## src/rtl/qsn_pkg.sv

```systemverilog
// Shared definitions for the QSN cyclic shifter: direction encodings, lane slicing, shift range check.
// Latency: none, this package holds only constants and pure functions.
// Backpressure: not applicable.
package qsn_pkg;

  localparam logic QSN_LEFT  = 1'b0;
  localparam logic QSN_RIGHT = 1'b1;

  // Bit offset of a lane inside the flattened Z*MSG_W message bus.
  function automatic int lane_lsb(input int lane, input int msg_w);
    return lane * msg_w;
  endfunction

  // A shift of Z or more has no defined rotation and is flagged as an error.
  function automatic logic shift_oob(input int unsigned shift, input int unsigned z);
    return shift >= z;
  endfunction

endpackage

```

## src/rtl/qsn_rot_stage.sv

```systemverilog
// One QSN mux stage: conditionally rotates all lanes by ROT in the beat's direction, then registers.
// Latency: 1 cycle; the register also carries valid, shift, dir and err alongside the data.
// Backpressure: loads only when adv is high, otherwise holds everything (bubbles included).
// Ports: sys_clk/rstn; adv enable; in_* beat from the previous stage; out_* registered beat.
module qsn_rot_stage
  import qsn_pkg::*;
#(
  parameter int Z       = 5,
  parameter int MSG_W   = 4,
  parameter int SHIFT_W = 3,
  parameter int K       = 0,
  parameter int ROT     = 1
) (
  input  logic                 sys_clk,
  input  logic                 rstn,
  input  logic                 adv,
  input  logic                 in_valid,
  input  logic [Z*MSG_W-1:0]   in_msg,
  input  logic [SHIFT_W-1:0]   in_shift,
  input  logic                 in_dir,
  input  logic                 in_err,
  output logic                 out_valid,
  output logic [Z*MSG_W-1:0]   out_msg,
  output logic [SHIFT_W-1:0]   out_shift,
  output logic                 out_dir,
  output logic                 out_err
);

  logic [Z*MSG_W-1:0] rot_left;
  logic [Z*MSG_W-1:0] rot_right;
  logic [Z*MSG_W-1:0] rot_msg;

  // Both rotations are fixed wiring; only the final select is real logic.
  for (genvar i = 0; i < Z; i++) begin : g_lane
    localparam int SRC_L = (i + ROT) % Z;
    localparam int SRC_R = (i + Z - ROT) % Z;
    assign rot_left[lane_lsb(i, MSG_W) +: MSG_W]  = in_msg[lane_lsb(SRC_L, MSG_W) +: MSG_W];
    assign rot_right[lane_lsb(i, MSG_W) +: MSG_W] = in_msg[lane_lsb(SRC_R, MSG_W) +: MSG_W];
  end

  always_comb begin
    rot_msg = in_msg;
    if (in_shift[K]) begin
      rot_msg = (in_dir == QSN_RIGHT) ? rot_right : rot_left;
    end
  end

  // Data is loaded even on bubbles; it is don't-care whenever valid is low.
  always_ff @(posedge sys_clk or negedge rstn) begin
    if (!rstn) begin
      out_valid <= 1'b0;
      out_msg   <= '0;
      out_shift <= '0;
      out_dir   <= QSN_LEFT;
      out_err   <= 1'b0;
    end else if (adv) begin
      out_valid <= in_valid;
      out_msg   <= rot_msg;
      out_shift <= in_shift;
      out_dir   <= in_dir;
      out_err   <= in_err;
    end
  end

endmodule

```

## src/rtl/qsn_cyclic_shift_pipe.sv

```systemverilog
// Pipelined Z-lane cyclic shifter (left/right per beat) for QC-LDPC message routing.
// Latency: SHIFT_W cycles from acceptance to out_valid, one beat per cycle.
// Backpressure: global stall, in_ready = !out_valid || out_ready; all stages hold together when stalled.
// Ports: sys_clk/rstn; in_valid/in_ready/in_msg/in_shift/in_dir input beat; out_valid/out_ready/out_msg/out_err output beat.
module qsn_cyclic_shift_pipe
  import qsn_pkg::*;
#(
  parameter int Z       = 5,
  parameter int MSG_W   = 4,
  parameter int SHIFT_W = $clog2(Z)
) (
  input  logic                 sys_clk,
  input  logic                 rstn,
  input  logic                 in_valid,
  output logic                 in_ready,
  input  logic [Z*MSG_W-1:0]   in_msg,
  input  logic [SHIFT_W-1:0]   in_shift,
  input  logic                 in_dir,
  output logic                 out_valid,
  input  logic                 out_ready,
  output logic [Z*MSG_W-1:0]   out_msg,
  output logic                 out_err
);

  logic                              adv;
  logic                              in_err;
  logic [SHIFT_W-1:0]                shift_eff;

  // Element k is the input of stage k; element SHIFT_W is the pipe output.
  logic [SHIFT_W:0]                  valid_chain;
  logic [SHIFT_W:0]                  dir_chain;
  logic [SHIFT_W:0]                  err_chain;
  logic [SHIFT_W:0][Z*MSG_W-1:0]     msg_chain;
  logic [SHIFT_W:0][SHIFT_W-1:0]     shift_chain;
  logic                              unused_shift;

  assign adv      = !out_valid || out_ready;
  assign in_ready = adv;

  // Out-of-range shifts travel as zero so every stage passes the data straight through.
  assign in_err    = shift_oob(32'(in_shift), Z);
  assign shift_eff = in_err ? '0 : in_shift;

  assign valid_chain[0] = in_valid;
  assign msg_chain[0]   = in_msg;
  assign shift_chain[0] = shift_eff;
  assign dir_chain[0]   = in_dir;
  assign err_chain[0]   = in_err;

  for (genvar k = 0; k < SHIFT_W; k++) begin : g_stage
    localparam int ROT_K = (1 << k) % Z;
    qsn_rot_stage #(
      .Z       (Z),
      .MSG_W   (MSG_W),
      .SHIFT_W (SHIFT_W),
      .K       (k),
      .ROT     (ROT_K)
    ) u_stage (
      .sys_clk   (sys_clk),
      .rstn      (rstn),
      .adv       (adv),
      .in_valid  (valid_chain[k]),
      .in_msg    (msg_chain[k]),
      .in_shift  (shift_chain[k]),
      .in_dir    (dir_chain[k]),
      .in_err    (err_chain[k]),
      .out_valid (valid_chain[k+1]),
      .out_msg   (msg_chain[k+1]),
      .out_shift (shift_chain[k+1]),
      .out_dir   (dir_chain[k+1]),
      .out_err   (err_chain[k+1])
    );
  end

  assign out_valid = valid_chain[SHIFT_W];
  assign out_msg   = msg_chain[SHIFT_W];
  assign out_err   = err_chain[SHIFT_W];

  // The shift and direction have no consumer after the last stage.
  assign unused_shift = ^shift_chain[SHIFT_W] ^ dir_chain[SHIFT_W];

endmodule

```

## config.mk

```make
export PLATFORM = ihp-sg13g2
export DESIGN_NAME = qsn_cyclic_shift_pipe
export DESIGN_NICKNAME = d
export VERILOG_FILES = /design/src/rtl/qsn_pkg.sv /design/src/rtl/qsn_rot_stage.sv /design/src/rtl/qsn_cyclic_shift_pipe.sv
export SDC_FILE = /design/constraint.sdc
export NUM_CORES = 1
export LEC_CHECK = 0
export BUFFER_PORTS_ARGS = -buffer_cell sg13g2_buf_2
export CAP_MARGIN = 0
export CORE_MARGIN = 24
export CORE_UTILIZATION = 60
export CTS_BUF_LIST = sg13g2_buf_8
export CTS_CLUSTER_DIAMETER = 30
export CTS_CLUSTER_SIZE = 7
export DETAILED_ROUTE_END_ITERATION = 8
export PLACE_DENSITY = 0.8
export SYNTH_ARGS = -nofsm -noshare
export SYNTH_HDL_FRONTEND = slang
export SYNTH_HIERARCHICAL = 1
export SYNTH_SLANG_ARGS = --single-unit
```

## constraint.sdc

```tcl
create_clock -name sys_clk -period 1 [get_ports sys_clk]
set_input_delay 0.2 -clock sys_clk [delete_from_list [all_inputs] [get_ports sys_clk]]
set_output_delay 0.2 -clock sys_clk [all_outputs]
set_load 0.02 [all_outputs]
```

==> out/qor.yml <==
clock_network:
  insertion_delay_ns: 0.22
  path_clk_slew_ns: 0.03
  cts_buffers: 17
  cts_max_level: 4
  hold_buffers: 0
  cts_tree: "done"
  root_buffer: "buf_8"
  clock_sinks: 71
  clockBufferDepth: 2
layout:
  fillers: 493
  final_cell_mix: "mux2_1 (188), dfrbpq_1 (70), buf_2 (60), buf_8 (33), buf_1 (18)"
  fin_area_um2: 8597
  mostFrequentLayoutCell: "mux2_1"
  syn_to_final_growth_pct: 15.45
  fin_cells: 394
  final_util_pct: 72.94
  drive_gt1_share_pct: 26.40
  diodes: 0
  nets: 415
critical_path:
  crit_fanout: 6
  cp.arrival_ns: 1.04
  crit_family: "multiplexers"
  cpMaxStageDelayCell: "dfrbpq_1"
  crit_path_end: "g_stage[2].u_stage/out_msg[11]"
  crit_chain: "buf_1 -> mux2_1 -> mux2_1 -> mux2_1"
  timing.rr.end: "g_stage[2].u_stage/out_msg[11]"
  crit_buf_inv: 1
  cpMostUsedCell: "mux2_1"
  worst-endpoint-required_ns: 1.11
  ff2ff_path_depth: 4
  critPathLaunch: "g_stage[1].u_stage/out_dir"
  endpoint_kind: "flip-flop"
  cp_num_cells: 4
  crit_type: "flip-flop to flip-flop"
  worst_path_largest_cell_delay_ns: 0.27
  cp-start-kind: "flip-flop"
  reg2reg_slack_ns: 0.07
  r2r_start: "g_stage[1].u_stage/out_dir"
route:
  drtPass1Iterations: 2
  wl_per_cell_um: 25.93
  wirelength_mm: 10.22
  routed-via-count: 2383
  avgViaCountPerCell: 6.048
  metal3RoutedLength_mm: 4.794
  metal4_wirelength_um: 21
  drc: 0
  antenna_left: 0
  drt-initial-drc-count: 113
  wl_metal2_mm: 5.403
placement:
  port_buffers: 50
  dp_hpwl_mm: 8.016
  place_area_um2: 8121
  dp_slack_ns: -0.1068
  dp_cells: 367
  gp_congestion: 0.5006
sta:
  setup_viol: 0
  fin_setup_tns_ns: 0
  finalClockSkew_ns: 0.003533
  drv_fanout: 1
  max-slew-margin-rel_pct: 91.83
  holdWs_ns: 0.1670
  layout_setup_ws_ns: 0.06869
  max_freq_ghz: 1.074
  slew_viol_final: 0
  rsz0062_at_grt: "true"
  tightest_slew_ns: 0.2049
  period_share_pct: 93.13
  period_needed_ns: 0.9313
  hold_viol: 0
min_path:
  hold_class: "input port to flip-flop"
  min_from: "in_valid"
floorplanning:
  die_w_um: 159.4
  taps: 0
  initial_core_util_pct: 63.18
  rows: 28
  die_area_um2: 25410
  ios: 51
  die_y_um: 159.4
  core_area_um2: 11790
synth:
  syn-mean-instance-area_um2: 25.77
  yosys_warnings: 6
  synthCells: 289
  synth_area_um2: 7446
  syn_nets: 317
pwr:
  combPwrFrac_pct: 31.5
  p_sw_share_pct: 22.21
  clkPwrFrac_pct: 17.0
  power.net_switching_mw: 2.605
  p_seq_share_pct: 51.5
  power.total_mw: 11.73
  ir_drop_mv: 15.59
  p_int_mw: 9.124
  p_per_area_nw_per_um2: 1364
  p_leak_nw: 273.3
run:
  maxCapViolations: 0
global_routing:
  grt_pass1_wl_mm: 17.10
  grt_pass1_vias: 2750
  antenna_found_initial: 0
  grt_overflow: 0
  grt_usage_pct: 5.856
  grt_max_degree: 17
outcome:
  status: "finished with violations"
  failed_checks: "fanout limit"
## power groups by stage
stage	clock (mW)	sequential (mW)	combinational, mW
5_1_grt	2.15	6.20	4.00
3_5_place_dp	0	6.10	3.68
4_1_cts	2.03	6.08	3.71
2_1_floorplan	0	6.13	2.79
6_report	1.99	6.04	3.69
3_3_place_gp	0	6.05	3.61
## final cells by class
class | instances | area, um2 | share of cell area (%)
multi-input combinational | 197 | 3527 | 41.03
clock inverter | 9 | 48.99 | 0.5699
timing repair buffer | 100 | 1139 | 13.25
sequential | 71 | 3480 | 40.48
clock buffer | 17 | 401.0 | 4.664
## repair_timing
action | 4_1_cts | 5_1_grt
endpoints found under the setup margin | 1 | 23
cloned | 0 | 0
gates resized for setup | 0 | 6
setup buffers | 1 | 0
## layer usage
layer	up-vias	GRT usage, %	share of wire, %
Metal5	-	0	0
Metal4	0	0	0.21
Metal3	7	9.831	47
Metal2	1053	14.04	53
Metal1	1323	-	-
## registers in the layout, summed over array words and instances, names as in the netlist
signal,cells
g_stage.u_stage/out_valid,3
g_stage.u_stage/out_shift,3
g_stage.u_stage/out_err,3
g_stage.u_stage/out_msg,60
g_stage.u_stage/out_dir,2
## worst min-delay path by stage
stage / cells after the start / end / slack (ns)
global placement: 1 / g_stage[0].u_stage/out_valid / 0.31
floorplan: 0 / g_stage[0].u_stage/out_dir / 0.30
global route: 2 / g_stage[0].u_stage/out_valid / 0.15
CTS: 2 / g_stage[0].u_stage/out_valid / 0.16
detailed placement: 1 / g_stage[2].u_stage/out_msg[19] / 0.31
finish: 2 / g_stage[0].u_stage/out_valid / 0.17
## worst reg2reg max path, delay by kind of cell, from the launching register on
| kind | cells | stage delay, ns |
|---|---|---|
| muxes | 3 | 0.42 |
| DFF | 1 | 0.27 |
| buffers and inverters | 1 | 0.13 |
No activity file was read; power rests on OpenSTA's default activity.
